<file path="src/rtl/ads_capture_mc.sv">
// ads_capture_mc -- multi-channel capture controller for daisy-chained ADCs.
//
// This block waits for a measure pulse and raises START. It then captures
// NUM_FRAMES frames. Each frame holds NUM_CH words of DATA_WIDTH bits. A frame
// is shifted in, MSB first, after every falling edge of the ADC data-ready
// line. Each completed word is presented on data_out/ch_out with a one-cycle
// valid strobe.
//
// Optional feature (macro ADS_CAPTURE_AVG_EN): each channel is accumulated
// over all frames of a run. Only NUM_CH averaged words are emitted, in the
// last frame. NUM_FRAMES must be a power of two in this build.
//
// Ports:
//   clk      in   system clock, rising edge
//   rst      in   asynchronous active-high reset
//   measure  in   one-cycle pulse that starts a run (ignored while busy)
//   drdy_n   in   ADC data ready, active low, asynchronous
//   drr      in   serial data from ADC, MSB first
//   start    out  ADC START pin, high while a run is active
//   sclk     out  serial shift clock to the ADC
//   fsx      out  frame sync, high for the first sclk period of a frame
//   data_out out  last completed word
//   ch_out   out  channel index of data_out
//   valid    out  one-cycle strobe qualifying data_out/ch_out
//   busy     out  high from ARM through the last emitted word
//   overrun  out  sticky: data-ready fell while a frame was being shifted
module ads_capture_mc #(
    parameter int DATA_WIDTH = 24,
    parameter int NUM_CH     = 2,
    parameter int SCLK_DIV   = 2,
    parameter int NUM_FRAMES = 4
) (
    input  logic                  clk,
    input  logic                  rst,
    input  logic                  measure,
    input  logic                  drdy_n,
    input  logic                  drr,
    output logic                  start,
    output logic                  sclk,
    output logic                  fsx,
    output logic [DATA_WIDTH-1:0] data_out,
    output logic [2:0]            ch_out,
    output logic                  valid,
    output logic                  busy,
    output logic                  overrun
);

    localparam int DIV_W = (SCLK_DIV > 1) ? $clog2(SCLK_DIV) : 1;
    localparam int BIT_W = (DATA_WIDTH > 1) ? $clog2(DATA_WIDTH) : 1;
    localparam int FR_W  = 16;

    typedef enum logic [1:0] {
        ST_IDLE  = 2'd0,
        ST_ARM   = 2'd1,
        ST_SHIFT = 2'd2,
        ST_EMIT  = 2'd3
    } state_t;

    state_t                state_r;
    state_t                state_s;
    logic                  drdy_meta_r;
    logic                  drdy_sync_r;
    logic                  drdy_prev_r;
    logic                  fall_s;
    logic [DIV_W-1:0]      div_cnt_r;
    logic [BIT_W-1:0]      bit_cnt_r;
    logic [2:0]            ch_cnt_r;
    logic [FR_W-1:0]       frame_cnt_r;
    logic [DATA_WIDTH-1:0] shift_r;
    logic [DATA_WIDTH-1:0] word_s;
    logic                  div_hit_s;
    logic                  rise_s;
    logic                  word_done_s;
    logic                  last_ch_s;
    logic                  last_fr_s;
    logic                  start_r;
    logic                  sclk_r;
    logic                  fsx_r;
    logic [DATA_WIDTH-1:0] data_out_r;
    logic [2:0]            ch_out_r;
    logic                  valid_r;
    logic                  busy_r;
    logic                  overrun_r;

    // The falling edge is taken between the 2nd synchroniser flop and its
    // delayed copy. A fall therefore acts on the FSM three clocks after drdy_n drops.
    assign fall_s      = drdy_prev_r & ~drdy_sync_r;
    assign div_hit_s   = (div_cnt_r == DIV_W'(SCLK_DIV - 1));
    assign rise_s      = (state_r == ST_SHIFT) && div_hit_s && !sclk_r;
    assign word_done_s = rise_s && (bit_cnt_r == BIT_W'(DATA_WIDTH - 1));
    assign last_ch_s   = (ch_cnt_r == 3'(NUM_CH - 1));
    assign last_fr_s   = (frame_cnt_r == FR_W'(NUM_FRAMES - 1));
    assign word_s      = {shift_r[DATA_WIDTH-2:0], drr};

    assign start    = start_r;
    assign sclk     = sclk_r;
    assign fsx      = fsx_r;
    assign data_out = data_out_r;
    assign ch_out   = ch_out_r;
    assign valid    = valid_r;
    assign busy     = busy_r;
    assign overrun  = overrun_r;

`ifdef ADS_CAPTURE_AVG_EN
    localparam int ACC_W = DATA_WIDTH + 16;
    localparam int AVG_SH = (NUM_FRAMES > 1) ? $clog2(NUM_FRAMES) : 0;

    logic signed [ACC_W-1:0] acc_r [0:7];
    logic signed [ACC_W-1:0] sum_s;
    logic signed [ACC_W-1:0] avg_s;

    // Running sum for the channel being completed; frame 0 restarts the sum.
    always_comb begin
        sum_s = {{16{word_s[DATA_WIDTH-1]}}, word_s};
        if (frame_cnt_r != FR_W'(0)) begin
            sum_s = acc_r[ch_cnt_r] + {{16{word_s[DATA_WIDTH-1]}}, word_s};
        end else begin
            sum_s = {{16{word_s[DATA_WIDTH-1]}}, word_s};
        end
        avg_s = sum_s >>> AVG_SH;
    end

    // Per-channel accumulators, updated as each word completes.
    always_ff @(posedge clk or posedge rst) begin
        if (rst) begin
            for (int i = 0; i < 8; i++) begin
                acc_r[i] <= '0;
            end
        end else if (word_done_s) begin
            acc_r[ch_cnt_r] <= sum_s;
        end
    end
`endif

    // Next-state logic; measure is only looked at in IDLE, which is what
    // makes it ignored while busy.
    always_comb begin
        state_s = state_r;
        case (state_r)
            ST_IDLE: begin
                if (measure) state_s = ST_ARM;
                else         state_s = ST_IDLE;
            end
            ST_ARM: begin
                if (fall_s) state_s = ST_SHIFT;
                else        state_s = ST_ARM;
            end
            ST_SHIFT: begin
                if (word_done_s) state_s = ST_EMIT;
                else             state_s = ST_SHIFT;
            end
            ST_EMIT: begin
                if (!last_ch_s)      state_s = ST_SHIFT;
                else if (!last_fr_s) state_s = ST_ARM;
                else                 state_s = ST_IDLE;
            end
            default: state_s = ST_IDLE;
        endcase
    end

    // State register, synchroniser, sclk generator, counters and outputs.
    always_ff @(posedge clk or posedge rst) begin
        if (rst) begin
            state_r     <= ST_IDLE;
            drdy_meta_r <= 1'b1;
            drdy_sync_r <= 1'b1;
            drdy_prev_r <= 1'b1;
            div_cnt_r   <= '0;
            bit_cnt_r   <= '0;
            ch_cnt_r    <= 3'd0;
            frame_cnt_r <= '0;
            shift_r     <= '0;
            start_r     <= 1'b0;
            sclk_r      <= 1'b0;
            fsx_r       <= 1'b0;
            data_out_r  <= '0;
            ch_out_r    <= 3'd0;
            valid_r     <= 1'b0;
            busy_r      <= 1'b0;
            overrun_r   <= 1'b0;
        end else begin
            state_r     <= state_s;
            drdy_meta_r <= drdy_n;
            drdy_sync_r <= drdy_meta_r;
            drdy_prev_r <= drdy_sync_r;
            valid_r     <= 1'b0;
            case (state_r)
                ST_IDLE: begin
                    sclk_r    <= 1'b0;
                    fsx_r     <= 1'b0;
                    div_cnt_r <= '0;
                    if (measure) begin
                        start_r     <= 1'b1;
                        busy_r      <= 1'b1;
                        overrun_r   <= 1'b0;
                        bit_cnt_r   <= '0;
                        ch_cnt_r    <= 3'd0;
                        frame_cnt_r <= '0;
                    end
                end
                ST_ARM: begin
                    sclk_r    <= 1'b0;
                    div_cnt_r <= '0;
                    if (fall_s) begin
                        fsx_r <= 1'b1;
                    end
                end
                ST_SHIFT, ST_EMIT: begin
                    // The divider keeps running through EMIT so the sclk
                    // period stays regular across word boundaries.
                    if (div_hit_s) begin
                        div_cnt_r <= '0;
                        sclk_r    <= ~sclk_r;
                        if (sclk_r) begin
                            fsx_r <= 1'b0;
                        end
                    end else begin
                        div_cnt_r <= div_cnt_r + DIV_W'(1);
                    end
                    if (fall_s) begin
                        overrun_r <= 1'b1;
                    end
                    if (state_r == ST_SHIFT) begin
                        if (rise_s) begin
                            shift_r <= word_s;
                            if (word_done_s) begin
                                bit_cnt_r <= '0;
`ifdef ADS_CAPTURE_AVG_EN
                                if (last_fr_s) begin
                                    data_out_r <= avg_s[DATA_WIDTH-1:0];
                                    ch_out_r   <= ch_cnt_r;
                                    valid_r    <= 1'b1;
                                end
`else
                                data_out_r <= word_s;
                                ch_out_r   <= ch_cnt_r;
                                valid_r    <= 1'b1;
`endif
                            end else begin
                                bit_cnt_r <= bit_cnt_r + BIT_W'(1);
                            end
                        end
                    end else begin
                        // EMIT: advance channel/frame; leaving the frame
                        // parks sclk low ahead of the next data-ready.
                        if (!last_ch_s) begin
                            ch_cnt_r <= ch_cnt_r + 3'd1;
                        end else begin
                            ch_cnt_r  <= 3'd0;
                            sclk_r    <= 1'b0;
                            div_cnt_r <= '0;
                            if (!last_fr_s) begin
                                frame_cnt_r <= frame_cnt_r + FR_W'(1);
                            end else begin
                                frame_cnt_r <= '0;
                                start_r     <= 1'b0;
                                busy_r      <= 1'b0;
                            end
                        end
                    end
                end
                default: begin
                    sclk_r    <= 1'b0;
                    div_cnt_r <= '0;
                end
            endcase
        end
    end

endmodule

</file>
<file path="config.mk">
export PLATFORM = asap7
export DESIGN_NAME = ads_capture_mc
export DESIGN_NICKNAME = d
export VERILOG_FILES = /design/src/rtl/ads_capture_mc.sv
export SDC_FILE = /design/constraint.sdc
export NUM_CORES = 1
export LEC_CHECK = 0
export ABC_AREA = 0
export BUFFER_PORTS_ARGS = -buffer_cell BUFx4_ASAP7_75t_R
export CAP_MARGIN = 20
export CORE_ASPECT_RATIO = 1.25
export CORE_UTILIZATION = 33
export CORNER = TC
export DETAILED_ROUTE_END_ITERATION = 6
export SLEW_MARGIN = 10
export SYNTH_ARGS = -nofsm -noshare
export SYNTH_HDL_FRONTEND = slang
export SYNTH_SLANG_ARGS = --single-unit
</file>
<file path="constraint.sdc">
# times in ps, capacitances in fF
create_clock -name clk -period 500 [get_ports clk]
set_input_delay 100 -clock clk [delete_from_list [all_inputs] [get_ports clk]]
set_output_delay 100 -clock clk [all_outputs]
set_load 1 [all_outputs]
</file>
<file path="asap7_excerpts/config.mk">
# Some lines of asap7/config.mk
# The design's config.mk overrides what is set with ?=.
export DONT_USE_CELLS          = *x1p*_ASAP7* *xp*_ASAP7*
export DONT_USE_CELLS          += SDF* ICG*
export IO_PLACER_H             ?= M4
export IO_PLACER_V             ?= M5
export MIN_ROUTING_LAYER       ?= M2
export MIN_CLK_ROUTING_LAYER   ?= M4
export MAX_ROUTING_LAYER       ?= M7
</file>
<file path="asap7_excerpts/tech.lef">
# Some lines of asap7/lef/asap7_tech_1x_201209.lef
LAYER M1
  TYPE ROUTING ;
  DIRECTION VERTICAL ;
  PITCH 0.036 ;
  WIDTH 0.018 ;
END M1
LAYER M2
  TYPE ROUTING ;
  DIRECTION HORIZONTAL ;
  WIDTH 0.018 ;
  PITCH 0.045 0.036 ;
END M2
LAYER M3
  TYPE ROUTING ;
  DIRECTION VERTICAL ;
  PITCH 0.036 ;
  WIDTH 0.018 ;
END M3
LAYER M4
  TYPE ROUTING ;
  DIRECTION HORIZONTAL ;
  PITCH 0.048 ;
  WIDTH 0.024 ;
END M4
LAYER M5
  TYPE ROUTING ;
  DIRECTION VERTICAL ;
  PITCH 0.048 ;
  WIDTH 0.024 ;
END M5
LAYER M6
  TYPE ROUTING ;
  DIRECTION HORIZONTAL ;
  PITCH 0.064 ;
  WIDTH 0.032 ;
END M6
LAYER M7
  TYPE ROUTING ;
  DIRECTION VERTICAL ;
  PITCH 0.064 ;
  WIDTH 0.032 ;
  TYPE ROUTING ;
  DIRECTION VERTICAL ;
END M7
# Some lines of asap7/lef/asap7sc7p5t_28_R_1x_220121a.lef
SITE asap7sc7p5t
  CLASS CORE ;
  SIZE 0.054 BY 0.270 ;
END asap7sc7p5t
</file>
<file path="asap7_excerpts/setRC.tcl">
# Some lines of asap7/setRC.tcl
# kohm/um and fF/um, for estimates until the routed wires are extracted.
set_layer_rc -layer M2 -resistance 4.62311E-02 -capacitance 1.84542E-01
set_layer_rc -layer M3 -resistance 3.63251E-02 -capacitance 1.53955E-01
set_layer_rc -layer M4 -resistance 2.03083E-02 -capacitance 1.89434E-01
set_layer_rc -layer M5 -resistance 1.93005E-02 -capacitance 1.71593E-01
set_layer_rc -layer M6 -resistance 1.18619E-02 -capacitance 1.76146E-01
set_layer_rc -layer M7 -resistance 1.25311E-02 -capacitance 1.47030E-01
set_wire_rc -signal -resistance 3.23151E-02 -capacitance 1.73323E-01
set_wire_rc -clock -resistance 5.13971E-02 -capacitance 1.44549E-01
</file>
<file path="asap7_excerpts/cells.lib">
/* Excerpt of the cell library that the flow read, with its values unchanged. It holds, for a
   selection of cell families, the type with the most total area after synthesis (run 1). Some cells
   of the worst setup path after layout (run 1) are included. Delay tables are given for some arcs
   of that path, cut to the rows and columns near its slews and loads. Where several tables fit an
   arc's edges, the slowest sets its delay; tables that set no delay on this path are left out.
   Further tables are examples, with their first few index points only. All files have the units and
   conditions of the first. Other cells, attributes and tables are omitted. */
/* asap7/lib/NLDM/asap7sc7p5t_AO_RVT_TT_nldm_211120.lib.gz */
library (asap7sc7p5t_AO_RVT_TT_nldm_211120) {
  delay_model : table_lookup;
  capacitive_load_unit (1,ff);
  leakage_power_unit : "1pW";
  time_unit : "1ps";
  voltage_unit : "1V";
  nom_temperature : 25;
  nom_voltage : 0.7;
  operating_conditions (PVT_0P7V_25C) {
    process : 1;
    temperature : 25;
    voltage : 0.7;
  }
  lu_table_template (delay_template_7x7_x1) {
    variable_1 : input_net_transition;
    variable_2 : total_output_net_capacitance;
  }
  cell (AOI21x1_ASAP7_75t_R) {
    area : 0.11664;
    leakage_power () {
      value : 126.959;
    }
    pin (Y) {
      direction : output;
      function : "(!A1 * !B) + (!A2 * !B)";
      timing () {
        related_pin : "A2";
        timing_sense : negative_unate;
        timing_type : combinational;
        cell_fall (delay_template_7x7_x1) {
          index_1 ("40, 80");
          index_2 ("2.88, 5.76");
          values ( \
            "21.8327, 30.7354", \
            "27.9274, 38.5339" \
          );
        }
      }
    }
    pin (A1) {
      direction : input;
      capacitance : 1.11252;
    }
    pin (A2) {
      direction : input;
      capacitance : 0.963289;
    }
    pin (B) {
      direction : input;
      capacitance : 1.13437;
    }
  }
}
/* asap7/lib/NLDM/asap7sc7p5t_OA_RVT_TT_nldm_211120.lib.gz */
library (asap7sc7p5t_OA_RVT_TT_nldm_211120) {
  cell (OA21x2_ASAP7_75t_R) {
    area : 0.10206;
    leakage_power () {
      value : 177.822;
    }
    pin (Y) {
      direction : output;
      function : "(A1 * B) + (A2 * B)";
    }
    pin (A1) {
      direction : input;
      capacitance : 0.554684;
    }
    pin (A2) {
      direction : input;
      capacitance : 0.584891;
    }
    pin (B) {
      direction : input;
      capacitance : 0.572654;
    }
  }
}
/* asap7/lib/NLDM/asap7sc7p5t_SEQ_RVT_TT_nldm_220123.lib */
library (asap7sc7p5t_SEQ_RVT_TT_nldm_220123) {
  lu_table_template (delay_template_7x7) {
    variable_1 : input_net_transition;
    variable_2 : total_output_net_capacitance;
  }
  power_lut_template (passive_power_template_7x1) {
    variable_1 : input_transition_time;
  }
  cell (DFFASRHQNx1_ASAP7_75t_R) {
    area : 0.37908;
    leakage_power () {
      value : 288.555;
    }
    pin (QN) {
      direction : output;
      function : "IQN";
      timing () {
        related_pin : "CLK";
        timing_sense : non_unate;
        timing_type : rising_edge;
        cell_fall (delay_template_7x7) {
          index_1 ("20, 40, 80");
          index_2 ("5.76, 11.52");
          values ( \
            "85.7377, 107.359", \
            "91.4094, 113.046", \
            "99.6339, 121.274" \
          );
        }
      }
    }
    pin (CLK) {
      direction : input;
      capacitance : 0.462899;
      internal_power () {
        when : "(!D * !RESETN * !SETN * !QN)";
        rise_power (passive_power_template_7x1) {
          index_1 ("5, 10, 20");
          values ( \
            "0.267014, 0.264108, 0.259228" \
          );
        }
      }
    }
    pin (D) {
      direction : input;
      capacitance : 0.561679;
    }
    pin (RESETN) {
      direction : input;
      capacitance : 0.73979;
    }
    pin (SETN) {
      direction : input;
      capacitance : 1.07945;
    }
    ff (IQN,IQNN) {
      clear : "!SETN";
      clocked_on : "CLK";
      next_state : "!D";
      preset : "!RESETN";
    }
  }
}
/* asap7/lib/NLDM/asap7sc7p5t_SIMPLE_RVT_TT_nldm_211120.lib.gz */
library (asap7sc7p5t_SIMPLE_RVT_TT_nldm_211120) {
  lu_table_template (delay_template_7x7_x1) {
    variable_1 : input_net_transition;
    variable_2 : total_output_net_capacitance;
  }
  cell (AND2x2_ASAP7_75t_R) {
    area : 0.08748;
    leakage_power () {
      value : 149.786;
    }
    pin (Y) {
      direction : output;
      function : "(A * B)";
    }
    pin (A) {
      direction : input;
      capacitance : 0.483326;
    }
    pin (B) {
      direction : input;
      capacitance : 0.526322;
    }
  }
  cell (NAND2x1_ASAP7_75t_R) {
    area : 0.08748;
    leakage_power () {
      value : 91.2355;
    }
    pin (Y) {
      direction : output;
      function : "(!A) + (!B)";
    }
    pin (A) {
      direction : input;
      capacitance : 0.990183;
    }
    pin (B) {
      direction : input;
      capacitance : 0.990331;
    }
  }
  cell (NOR3x1_ASAP7_75t_R) {
    area : 0.16038;
    pin (Y) {
      direction : output;
      function : "(!A * !B * !C)";
      timing () {
        related_pin : "A";
        timing_sense : negative_unate;
        timing_type : combinational;
        cell_rise (delay_template_7x7_x1) {
          index_1 ("80, 160");
          index_2 ("2.88, 5.76");
          values ( \
            "35.5228, 50.9771", \
            "45.0442, 65.5343" \
          );
        }
      }
    }
    pin (A) {
      direction : input;
      capacitance : 1.31584;
    }
    pin (B) {
      direction : input;
      capacitance : 1.27821;
    }
    pin (C) {
      direction : input;
      capacitance : 1.2352;
    }
  }
  cell (OR5x2_ASAP7_75t_R) {
    area : 0.13122;
    pin (Y) {
      direction : output;
      function : "(A) + (B) + (C) + (D) + (E)";
      timing () {
        related_pin : "C";
        timing_sense : positive_unate;
        timing_type : combinational;
        cell_fall (delay_template_7x7_x1) {
          index_1 ("40, 80");
          index_2 ("5.76, 11.52, 23.04");
          values ( \
            "73.6096, 86.5633, 108.294", \
            "80.8973, 93.8941, 115.574" \
          );
        }
      }
    }
    pin (A) {
      direction : input;
      capacitance : 0.517105;
    }
    pin (B) {
      direction : input;
      capacitance : 0.469478;
    }
    pin (C) {
      direction : input;
      capacitance : 0.467634;
    }
    pin (D) {
      direction : input;
      capacitance : 0.469152;
    }
    pin (E) {
      direction : input;
      capacitance : 0.506193;
    }
  }
  cell (XOR2x2_ASAP7_75t_R) {
    area : 0.16038;
    pin (Y) {
      direction : output;
      function : "(A * !B) + (!A * B)";
      timing () {
        related_pin : "B";
        timing_sense : negative_unate;
        timing_type : combinational;
        when : "A";
        cell_rise (delay_template_7x7_x1) {
          index_1 ("40, 80");
          index_2 ("1.44, 2.88");
          values ( \
            "43.6157, 47.4716", \
            "52.0016, 55.7896" \
          );
        }
      }
    }
    pin (A) {
      direction : input;
      capacitance : 0.920837;
    }
    pin (B) {
      direction : input;
      capacitance : 0.972031;
    }
  }
}
</file>
-- Word level (Yosys, flattened, before mapping)
Cells that the tools add are included.
- shifts and indexed selects: 0
- mux-type cells: 43
- reductions and logical operators: 16
- equality and inequality tests: 16
- divide/modulo/power cells: 0
- add/sub/neg operators: 4
- bitwise operators: 3
- multipliers: 0
- order comparisons: 0
- operators with widths (operator ; count):
    $mux 16 ; 4
    $pmux 16 s2 ; 1
    $mux 1 ; 21
    $mux 5 ; 4
    $ne 2x2->1 const B ; 10
    $add 16x1->16 const B ; 1
    $eq 16x2->1 const B ; 1
    $reduce_and 3->1 ; 4
    $reduce_and 4->1 ; 3
    $pmux 5 s2 ; 1
    $mux 3 ; 3
    $pmux 1 s2 ; 4
    $pmux 2 s4 ; 1
    $pmux 3 s2 ; 1
    $add 5x1->5 const B ; 1
    $eq 5x5->1 const B ; 1
    $reduce_and 5->1 ; 1
    $eq 2x2->1 const B ; 2
    $mux 2 ; 2
    $reduce_or 2->1 ; 2
    $add 3x1->3 const B ; 1
    $eq 3x1->1 const B ; 1
    $logic_and 1x1->1 ; 3
    $pmux 1 s3 ; 1
    7 further kinds ; 8
- word-level logic and storage cells: 98
- memories kept: 0
- register bits after elaboration: 85
- bits in latches: 0
- input bits: 5
- output and inout bits: 33
- RAM bits: 0
- ROM bits: 0

-- Logic depth before layout (Yosys ltp)
Gate-level depths: netlist (run 1).
- depth after elaboration: 8
- gate-level depth with buffers: 9
- gate-level depth less buffers: 6

-- Worst setup path after synthesis (run 1)
No wires, ideal clock.
- path kind: input -> register
- from: in measure
- to: reg frame_cnt_r[14]
- library setup time: 19.9 ps
- stages on the path: 6
- data required time: 480.1 ps
- arrival: 283.8 ps
- path buffers: 1
- setup slack: 196.3 ps
- cells stage by stage: AND3x1 -> AOI21x1 -> OR5x2 -> BUFx6f -> OAI21x1 -> AND3x2
- cells in the longest elaborated chain, start to end: 2
- ends and longest elaborated chain (what ; line ; source):
    start: declaration ; 35 ; input logic measure,
    $ne 2x2->1 (no line) ; -- ;
    $reduce_and 4->1 (no line) ; -- ;
    end signal: assignment ; 253 ; frame_cnt_r <= frame_cnt_r + FR_W'(1);
    end: declaration ; 68 ; logic [FR_W-1:0] frame_cnt_r;
No other way between the ends.
A chain may end at the register's enable or synchronous reset.

-- Final worst setup path (run 1)
- from: reg state_r[1]
- to: reg frame_cnt_r[8]
- cells in the longest elaborated chain, start to end: 4
- elaborated cells between the ends (all ways): 10
- those cells by class: eq/ne: 5; mux: 1; reduce/logical: 4
- ends and longest elaborated chain (what ; line ; source):
    start: declaration ; 59 ; state_t state_r;
    start signal: assignment ; 182 ; state_r <= state_s;
    $eq 2x2->1, on equally long branches ; 187, 223 ;
    $reduce_or 2->1 ; 187 ; case (state_r)
    $ne 2x2->1 (no line) / $reduce_bool 2->1 (equally long branches) ; -- ;
    $reduce_and 4->1 (no line) ; -- ;
Several ways; a longest one is shown, not always the timed one.

-- The excerpt's cells in the synthesized netlist (run 1)
- instances and area (cell ; count ; area of all instances (µm²)):
    DFFASRHQNx1 ; 85 ; 32.222
    NAND2x1 ; 36 ; 3.149
    OA21x2 ; 29 ; 2.960
    AOI21x1 ; 25 ; 2.916
    AND2x2 ; 28 ; 2.449
    XOR2x2 ; 3 ; 0.481
    NOR3x1 ; 1 ; 0.160
    OR5x2 ; 1 ; 0.131
    types not in the excerpt (27) ; 156 ; 13.312
    total ; 364 ; 57.781

-- Slew, load and delay along the final worst setup path (run 1)
Extracted parasitics: loads include the wires, and delays are computed at the effective capacitance, not at the whole load.
- path kind: register -> register
- launch clock arrival: 62.8 ps
- arcs (cell ; pins ; edge in and out ; input wire delay (ps) ; slew at the input (ps) ; load (fF) ; cell delay (ps) ; output arrival (ps)):
    DFFASRHQNx1 ; CLK -> QN ; rise -> fall ; 0.0 ; 23.4 ; 10.52 ; 104.0 ; 166.8
    NOR3x1 ; A -> Y ; fall -> rise ; 1.1 ; 92.3 ; 4.28 ; 44.7 ; 212.6
    AOI21x1 ; A2 -> Y ; rise -> fall ; 0.5 ; 63.0 ; 5.57 ; 34.3 ; 247.4
    OR5x2 ; C -> Y ; fall -> fall ; 0.7 ; 47.0 ; 12.74 ; 89.0 ; 337.0
    XOR2x2 ; B -> Y ; fall -> rise ; 2.8 ; 63.3 ; 0.58 ; 46.2 ; 386.1
    AND2x2 ; B -> Y ; rise -> rise ; 0.0 ; 9.9 ; 0.71 ; 19.2 ; 405.3
- arrival: 405.4 ps
- data required time: 547.8 ps
- setup slack: 142.5 ps

==> results of run 1 <==
per-stage QoR:
stage / utilization, % / hold slack, ps
final: 39.5 / 42.0
after floorplan: - / 46.6
after global routing: 39.5 / 35.9
after detailed placement: 38.6 / 47.4
after global placement: 38.6 / 47.7
after CTS: 39.5 / 39.1
worst min path at each step:
stage          slack (ps)  depth (start not counted)           to        start
6_report               42                          1  drdy_meta_r       drdy_n
5_1_grt                36                          1  drdy_meta_r       drdy_n
4_1_cts                39                          1  drdy_meta_r       drdy_n
3_5_place_dp           47                          1  drdy_sync_r  drdy_meta_r
3_3_place_gp           48                          1  drdy_sync_r  drdy_meta_r
2_1_floorplan          47                          1  drdy_sync_r  drdy_meta_r
power breakdown:
group	switching (uW)	internal, uW	leakage, uW
registers	56.3	215	0.0134
clock network	66.2	53.7	0.00199
logic	69.7	62.8	0.0343
total	192	331	0.0497
cells in the final DEF, fill, tap and decap left out, types with 11 or more instances in the layout:
master | Yosys | layout
DFFASRHQNx1_ASAP7_75t_R | 85 | 85
TIEHIx1_ASAP7_75t_R | 1 | 85
INVx1_ASAP7_75t_R | 50 | 49
BUFx4_ASAP7_75t_R | 0 | 46
NAND2x1_ASAP7_75t_R | 36 | 36
OA21x2_ASAP7_75t_R | 29 | 29
AND2x2_ASAP7_75t_R | 28 | 28
AOI21x1_ASAP7_75t_R | 25 | 25
OR3x1_ASAP7_75t_R | 16 | 16
AO21x1_ASAP7_75t_R | 12 | 12
OAI21x1_ASAP7_75t_R | 11 | 11
critical path, delay by kind of cell (launching register included):
kind	cells	cell delay, ps
flops	1	104
simple gates	3	153
xor+xnor	1	46
compound gates	1	34
registers in the layout, indices dropped and copies added (netlist names):
register,count
valid,1
drdy_meta_r,1
sclk,1
drdy_sync_r,1
div_cnt_r,1
state_r,2
busy,1
shift_r,23
data_out,24
drdy_prev_r,1
bit_cnt_r,5
fsx,1
ch_out,3
ch_cnt_r,3
frame_cnt_r,16
overrun,1
cells in the mapped netlist (all sizes together):
cell type and count:
OA21 29, OR2 5, NOR3 1, OR5 2
BUF 17, NOR2 6, OAI21 11, DFFASRHQN 85
AO21 12, INV 53, OAI22 1, XNOR2 1
AND5 2, AOI21 25, AND4 4, AO32 1
OA211 3, AO221 2, AND2 28, OR4 5
TIEHI 1, NAND2 36, OR3 16, XOR2 3
AND3 15
layer usage:
metal / track usage (%) / vias to the layer above
M6: 0 / 0
M4: 1.56 / 32
M7: 0 / -
M5: 2.21 / 0
M2: 10.6 / 1995
M3: 10.6 / 111
M1: - / 1329
cell type report:
| type | count | area share (%) |
|---|---|---|
| clock buffer | 13 | 2.13 |
| clock inverter | 3 | 0.322 |
| inverter | 53 | 3.61 |
| multi-input combinational | 208 | 30.5 |
| sequential | 85 | 47.5 |
| tap | 108 | 4.64 |
| tie | 85 | 5.48 |
| timing repair buffer | 39 | 5.82 |
cells by family (layout without fill, tap and decap cells):
| logic type | after synthesis | in the layout |
|---|---|---|
| simple gates | 120 | 120 |
| buf+inv | 70 | 108 |
| other cells | 1 | 85 |
| flops | 85 | 85 |
| xor+xnor | 4 | 4 |
| compound gates | 84 | 84 |
==> metrics, run 1 <==
run status completed; total wire length ~900 um; non-filler cells, final between 500 and 600; synth top area cells DFFASRHQNx1_ASAP7_75t_R 56%, NAND2x1_ASAP7_75t_R 5.5%, OA21x2_ASAP7_75t_R 5.1%; top achievable clock speed approximately 2800 MHz; CP peak stage delay 104 ps; worst skew pair latency 64 ps; global-route wire length before repair roughly 1500 um; standard-cell row count 54; worst endpoint data arrival time slightly above 400 ps; number of hold buffers added after cts 0; worst setup timing slack at the placement stage about 150 ps; M3 layer wire length in the routed design 471 um; Resized Gates After CTS 0; cell-by-cell listing of the critical path NOR3x1 -> AOI21x1 -> OR5x2 -> XOR2x2 -> AND2x2; CTS clock-pin slew for the worst setup and hold paths around 24 ps; RD Place Congestion 0.529; combinational family with the most area after synthesis simple AND/OR/NAND/NOR gates; Max VDD drop around 0.0016 V; count of inserted antenna diode cells 0; register bit count reported by yosys 85; global-route usage over all layers 5.09%; total number of clock tree sinks 85; number of buffers inserted by post-CTS setup repair 0; largest net degree at the start of global routing 64; CP Launch Type flip-flop; area of the core region between 150 and 200 um2; post-synthesis adder-cell area fraction 0%; count of final max-slew check failures 0; floorplan die height approximately 17 um; unrepaired setup endpoints after global routing no; depth of the most critical reg-to-reg path 5; distinct cell type count after synthesis 35; count of nets left with antenna violations after detail routing 0; post-synthesis share of cell area spent on xor and xnor gates around 1.1%; leakage power total between 0.04 and 0.05 uW; die width between 10 and 15 um; count of maximum capacitance violations 0; total grt overflow 0; via-per-instance ratio between 5 and 6; effective utilization at floorplan about a third; accumulated negative setup slack 0 ps; critical register-to-register path endpoint frame_cnt_r[8]; Pwr Total 524 uW; highest routed layer M5; average cell area after synthesis approximately 0.16 um2; cell count after synthesis roughly 360; worst hold-check path type in -> reg; cell at the slowest stage of the critical path DFFASRHQNx1_ASAP7_75t_R; CTS tree done; Net count, final 486; crit path time final 358 ps; synthesis warning total 1; share of cells above drive strength 1 about 28%; M2 WL around 350 um; signed area change from the synthesized netlist to the final layout 17.5%; count of input and output buffers 37; area leader, netlist DFFASRHQNx1_ASAP7_75t_R; vias after detailed routing between 3000 and 4000; root buffer selected by CTS BUFx4_ASAP7_75t_R; placed cell count about 580; smallest setup slack after layout ~140 ps; final worst path period share 71.5%; Filler Cell Count 840; total length of routed M4 wires between 40 and 50 um; CTS H-tree lvls 3; end point of the critical path frame_cnt_r[8]; Synth top area share a little under three fifths; worst reg2reg path startpoint state_r[1]; fraction of the yosys area taken by sequential cells a little under three fifths; drt first-iter violations 69; WP data required between 500 and 600 ps; mapped cell area between 50 and 60 um2; combined area of the multi-input logic cells 20.7 um2; share of synthesized cell area in and, or, nand and nor gates a little under a fifth; routed wirelength normalized by instance count 1.51 um; kind of critical path reg -> reg; power density of the placed cells 7720 nW/um2; area of all placed cells without fillers between 60 and 70 um2; deepest clock path buffer count 2; vias in the first global route around 3400; Register-to-Register Setup Slack about 140 ps; worst max-slew margin expressed relative to the limit a little under two fifths; CP Launch Point state_r[1]; HPWL after detailed placement about 620 um; number of search-and-repair iterations in the first detailed-routing pass 4; post-detailed-placement cell area 66.2 um2; post-detailed-route DRC marker count 0; Reg area about 32 um2; Hold Fails Final Rpt 0; worst setup skew after layout 4.49 ps; CP max FO 15; compound-gate portion of the synthesized area 15.8%; nature of the critical path endpoint flip-flop; number of buffers created by CTS 9; area of the die ~230 um2; top-level I/O count 38; Final Setup Violations 0; transition at the pin with the smallest max-transition slack between 200 and 250 ps
Power figures use the tool's default switching activity.
==> inputs of run 2 (changes only) <==
- clock period: 500 -> 290 ps (I/O delays scaled with it)
==> run 2 against run 1 <==
Against the previous run:
- global-route usage increased by 0.22 points
- critical path depth is 1 higher
- total power increased by 80%
- clock skew down 0.45 ps
- core utilization up 1.9 points
- cell count grew 5.1%
- design area grew 4.7%
- largest cell class unchanged
- largest power group unchanged
==> metrics, run 2 (synthesis gave the netlist of run 1 again) <==
Hold Fails Final Rpt 0 (unchanged); CP Launch Type flip-flop; die width 13.8 um (unchanged); root buffer selected by CTS BUFx4_ASAP7_75t_R; leakage power total 0.0564 uW (+13%); standard-cell row count 54 (unchanged); Net count, final 516 (+6.2%); drt first-iter violations 92 (+33%); power density of the placed cells 13300 nW/um2 (+72%); CTS H-tree lvls 3 (unchanged); signed area change from the synthesized netlist to the final layout 23.0%; count of inserted antenna diode cells 0 (unchanged); Comb pwr share 30.8% (+5.5 points); transition at the pin with the smallest max-transition slack 144 ps (-57.0 ps); post-detailed-route DRC marker count 0 (unchanged); global-route wire length before repair 1600 um (+3.6%); number of buffers created by CTS 9 (unchanged); top-level I/O count 38 (unchanged); worst hold-check path type in -> reg; Max VDD drop 0.00311 V (+99%); CTS clock-pin slew for the worst setup and hold paths 26 ps (+2 ps); vias in the first global route 3446 (+2.4%); category of cells accounting for the largest share of critical-path delay simple AND/OR/NAND/NOR gates; top achievable clock speed 3540 MHz (+27%); worst endpoint data arrival time 331 ps (-75 ps); count of maximum capacitance violations 0 (unchanged); via-per-instance ratio 5.81 (-0.50%); run status completed; register share of total power 47.9% (-3.9 points); worst setup skew after layout 4.04 ps (-0.453 ps); unrepaired setup endpoints after global routing no; final standard cell utilization of the core 41.4% (+1.9 points); worst skew pair latency 64 ps (about the same); CTS tree done; switching portion of total power 37.2% (+0.47 points); cell-by-cell listing of the critical path INVx2 -> OR4x1 -> OR4x2 -> INVx6 -> BUFx6f -> OA21x2; routed wirelength normalized by instance count 1.50 um (-0.13%); non-filler cells, final 624 (+5.1%); buffers plus inverters on the worst setup path 3 (+3); deepest clock path buffer count 2 (unchanged); area of all placed cells without fillers 71.1 um2 (+4.7%); HPWL after detailed placement 696 um (+12%); switching power total 350 uW (+82%); most frequent cells in the layout 85 x DFFASRHQNx1_ASAP7_75t_R, 85 x TIEHIx1_ASAP7_75t_R, 49 x INVx1_ASAP7_75t_R; Cell Int Power 592 uW (+79%); clock share of power 21.4% (-1.5 points); Final Setup Violations 0 (unchanged); count of nets left with antenna violations after detail routing 0 (unchanged); CP peak stage delay 80 ps (-24 ps); CP max FO 11 (-4); hold slack 15.5 ps (-26.6 ps); vias after detailed routing 3624 (+4.5%); kind of critical path reg -> reg; global-route usage over all layers 5.31% (+0.22 points); WP data required 338 ps (-210 ps); total grt overflow 0 (unchanged); area of the die 232 um2 (unchanged); accumulated negative setup slack 0 ps (unchanged); nature of the critical path endpoint flip-flop; RD Place Congestion 0.526 (-0.45%); worst max-slew margin expressed relative to the limit 54.9% (+18 points); placed cell count 605 (+4.7%); flip-flop count of the largest register after layout 24 (unchanged); post-detailed-placement cell area 69.0 um2 (+4.3%); final worst path period share 97.4% (+26 points); share of cells above drive strength 1 32.6% (+4.6 points); largest net degree at the start of global routing 44 (-31%); effective utilization at floorplan 33.7% (unchanged); total wire length 939 um (+4.9%); area of the core region 172 um2 (unchanged); number of search-and-repair iterations in the first detailed-routing pass 4 (unchanged); crit path time final 282 ps (-75.1 ps); count of input and output buffers 37 (unchanged); total number of clock tree sinks 85 (unchanged); cell at the slowest stage of the critical path DFFASRHQNx1_ASAP7_75t_R; count of final max-slew check failures 0 (unchanged); floorplan die height 16.8 um (unchanged)
run 2: final timing paths:
check                                        to         from  slack [ps]  cells after the start
worst max register to register     data_out[10]   state_r[0]           8                      6
worst max-delay path               data_out[10]   state_r[0]           8                      6
worst min-delay path                drdy_meta_r       drdy_n          15                      2
min in group asynchronous       frame_cnt_r[12]          rst          21                      2
worst min register to register      drdy_sync_r  drdy_meta_r          46                      1
max in group asynchronous          data_out[10]          rst         171                      3
run 2: worst register-to-register path, stage by stage (launching register included):
cell and delay [ps]:
DFFASRHQNx1_ASAP7_75t_R 80, INVx2_ASAP7_75t_R 16, OR4x1_ASAP7_75t_R 43, OR4x2_ASAP7_75t_R 54, INVx6_ASAP7_75t_R 21, BUFx6f_ASAP7_75t_R 28, OA21x2_ASAP7_75t_R 24
run 2: layout make-up:
class / count / area, um2
well taps: 108 / 3.15
repair buffers: 69 / 7.16
multi-input cells: 208 / 20.8
flip-flops and latches: 85 / 32.2
fillers: 863 / 101
clock inverters: 5 / 0.423
inverters: 53 / 2.45
clock buffers: 11 / 1.17
tie cells: 85 / 3.72
run 2: per-layer routing:
metal	track usage (%)	share of wire, %	wire length [um]
M7	0	0	0
M6	0	0	0
M5	2.18	2.9	27
M4	1.63	5.5	52
M3	11.1	53	496
M2	11.1	39	363
run 2: timing repair:
| action | CTS | global route |
|---|---|---|
| setup buffers | 0 | 2 |
| resized for setup | 1 | 3 |
| hold buffers | 1 | 0 |
| endpoints found under the setup margin | 1 | 39 |
| hold endpoints to repair | 1 | 0 |
run 2: power by group through the flow:
| stage | Sequential [uW] | Clock [uW] | Combinational, uW |
|---|---|---|---|
| final | 451 | 201 | 290 |
| after global routing | 458 | 217 | 307 |
| after CTS | 453 | 206 | 286 |
| after detailed placement | 462 | 0 | 282 |
| after global placement | 461 | 0 | 280 |
| after floorplan | 452 | 0 | 224 |
run 2: stage by stage:
| step | power [uW] | setup slack (ps) |
|---|---|---|
| final | 942 | 7.57 |
| after detailed placement | 745 | 6.09 |
| after global placement | 740 | 7.84 |
| after global routing | 982 | 0.636 |
| after floorplan | 676 | -9.12 |
| after CTS | 945 | 1.02 |
==> inputs of run 3 (changes only) <==
- PLACE_DENSITY_LB_ADDON: default -> 0.12
==> run 3 against run 2 <==
Against the previous run:
- first-iteration DRC count decreased by 32%
- die area unchanged
- via count increased by 0.66%
- routed wire length increased by 2.7%
- total power increased by 1.7%
- combinational power increased by 3%
- sequential share of layout area decreased by 0.69 points
- worst setup slack got worse by 5.3 ps
- cell count increased by 1.9%
- critical endpoint is now data_out[20]
- largest cell class unchanged
- highest routed layer unchanged
==> metrics, run 3 (synthesis gave the netlist of run 1 again) <==
kind of critical path reg -> reg; largest net degree at the start of global routing 49 (+11%); number of buffers created by CTS 9 (unchanged); CTS clock-pin slew for the worst setup and hold paths 27 ps (about the same); global-route usage over all layers 5.37% (+0.059 points); leakage power total 0.0586 uW (+3.9%); worst hold-check path type in -> reg; RD Place Congestion 0.516 (-1.9%); Net count, final 528 (+2.3%); switching portion of total power 36.7% (-0.46 points); WP data required 338 ps (about the same); Hold Path Origin drdy_n; register share of total power 46.9% (-1.0 points); smallest setup slack after layout 2.28 ps (-5.29 ps); total number of clock tree sinks 85 (unchanged); post-detailed-route DRC marker count 0 (unchanged); count of input and output buffers 37 (unchanged); run status completed; root buffer selected by CTS BUFx4_ASAP7_75t_R; standard-cell row count 54 (unchanged); power density of the placed cells 13300 nW/um2 (+0.18%); nature of the critical path endpoint flip-flop; Max VDD drop 0.00387 V (+25%); worst setup skew after layout 4.49 ps (+0.449 ps); unrepaired setup endpoints after global routing yes; vias after detailed routing 3648 (+0.66%); drt first-iter violations 63 (-32%); CP Launch Type flip-flop; area of the core region 172 um2 (unchanged); Comb pwr share 31.2% (+0.4 points); count of final max-slew check failures 0 (unchanged); deepest clock path buffer count 2 (unchanged); number of search-and-repair iterations in the first detailed-routing pass 3 (-1); die width 13.8 um (unchanged); flip-flop count of the largest register after layout 24 (unchanged); final standard cell utilization of the core 42.0% (+0.64 points); combined area of the multi-input logic cells 20.8 um2 (unchanged); switching power total 352 uW (+0.46%); clock share of power 21.9% (+0.5 points); placed cell count 609 (+0.66%); Reg area 32.2 um2 (unchanged); hold slack 14.5 ps (-1.03 ps); Final Setup Violations 0 (unchanged); area of the die 232 um2 (unchanged); total wire length 964 um (+2.7%); CP Launch Point state_r[0]; via-per-instance ratio 5.74 (-1.2%); CTS H-tree lvls 3 (unchanged); vias in the first global route 3408 (-1.1%); worst max-slew margin expressed relative to the limit 66.9% (+12 points); floorplan die height 16.8 um (unchanged); Cell Int Power 606 uW (+2.5%); most frequent cells in the layout 85 x DFFASRHQNx1_ASAP7_75t_R, 85 x TIEHIx1_ASAP7_75t_R, 49 x INVx1_ASAP7_75t_R; worst setup timing slack at the placement stage 1.81 ps (-4.28 ps); share of cells above drive strength 1 34.1% (+1.5 points); Filler Cell Count 889 (+3.0%); effective utilization at floorplan 33.7% (unchanged); worst endpoint data arrival time 336 ps (+5 ps); CTS tree done; count of maximum capacitance violations 0 (unchanged); top achievable clock speed 3480 MHz (-1.8%); Pwr Total 958 uW (+1.7%); non-filler cells, final 636 (+1.9%); signed area change from the synthesized netlist to the final layout 24.9%; Hold Fails Final Rpt 0 (unchanged); HPWL after detailed placement 689 um (-1.0%); worst skew pair latency 65 ps (about the same); final worst path period share 99.2% (+1.8 points); count of inserted antenna diode cells 0 (unchanged); worst reg2reg path startpoint state_r[0]; CP max FO 12 (+1); routed wirelength normalized by instance count 1.52 um (+0.73%); global-route wire length before repair 1610 um (+1.1%); total grt overflow 0 (unchanged); transition at the pin with the smallest max-transition slack 106 ps (-38.4 ps); crit path time final 288 ps (+5.29 ps); count of nets left with antenna violations after detail routing 0 (unchanged); top-level I/O count 38 (unchanged)
==> run 3: worst max-delay path, cell delays in order (launching register included) <==
cell,delay (ps)
DFFASRHQNx1_ASAP7_75t_R,81
INVx2_ASAP7_75t_R,16
OR4x1_ASAP7_75t_R,43
OR4x2_ASAP7_75t_R,59
INVx6_ASAP7_75t_R,17
BUFx6f_ASAP7_75t_R,26
OA21x2_ASAP7_75t_R,24
==> run 3: power by group through the flow <==
stage	logic, uW	clock network, uW	registers [uW]
finish	299	210	449
global route	318	226	456
CTS	296	216	451
detailed placement	285	0	461
global placement	285	0	460
floorplan	224	0	452
==> run 3: stage by stage <==
step                TNS [ps]  instance area, um2
finish                     0                72.2
global route           -31.7                72.2
CTS                        0                71.3
detailed placement         0                69.3
global placement           0                69.3
floorplan              -58.4                61.5
==> run 3: layout make-up <==
cell class	count	area share [%]
repair buffers	80	11.2
tie cells	85	5.15
flip-flops and latches	85	44.6
multi-input cells	208	28.8
clock buffers	11	1.76
inverters	53	3.39
clock inverters	5	0.566
repair inverters	1	0.121
well taps	108	4.36
==> run 3: metal layers <==
metal | routed length, um | vias to the layer above | track usage (%)
M1 | - | 1413 | -
M2 | 390 | 2101 | 11.5
M3 | 494 | 102 | 11.1
M4 | 51 | 32 | 1.61
M5 | 28 | 0 | 1.95
M6 | 0 | 0 | 0
M7 | 0 | - | 0
==> run 3: final timing paths <==
path / to / cells after the start / slack [ps]
worst max-delay path: data_out[20] / 6 / 2
worst min-delay path: drdy_meta_r / 2 / 14
worst max register to register: data_out[20] / 6 / 2
worst min register to register: drdy_sync_r / 1 / 46
max in group asynchronous: shift_r[6] / 3 / 183
min in group asynchronous: data_out[21] / 2 / 16
==> run 3: timing repair <==
action | in CTS | in global routing
setup buffers | 2 | 7
gates resized for setup | 2 | 1
endpoints found under the hold margin | 1 | 0
endpoints found under the setup margin | 36 | 48
hold buffers | 1 | 0
pin swaps | 0 | 3
gates cloned | 0 | 1
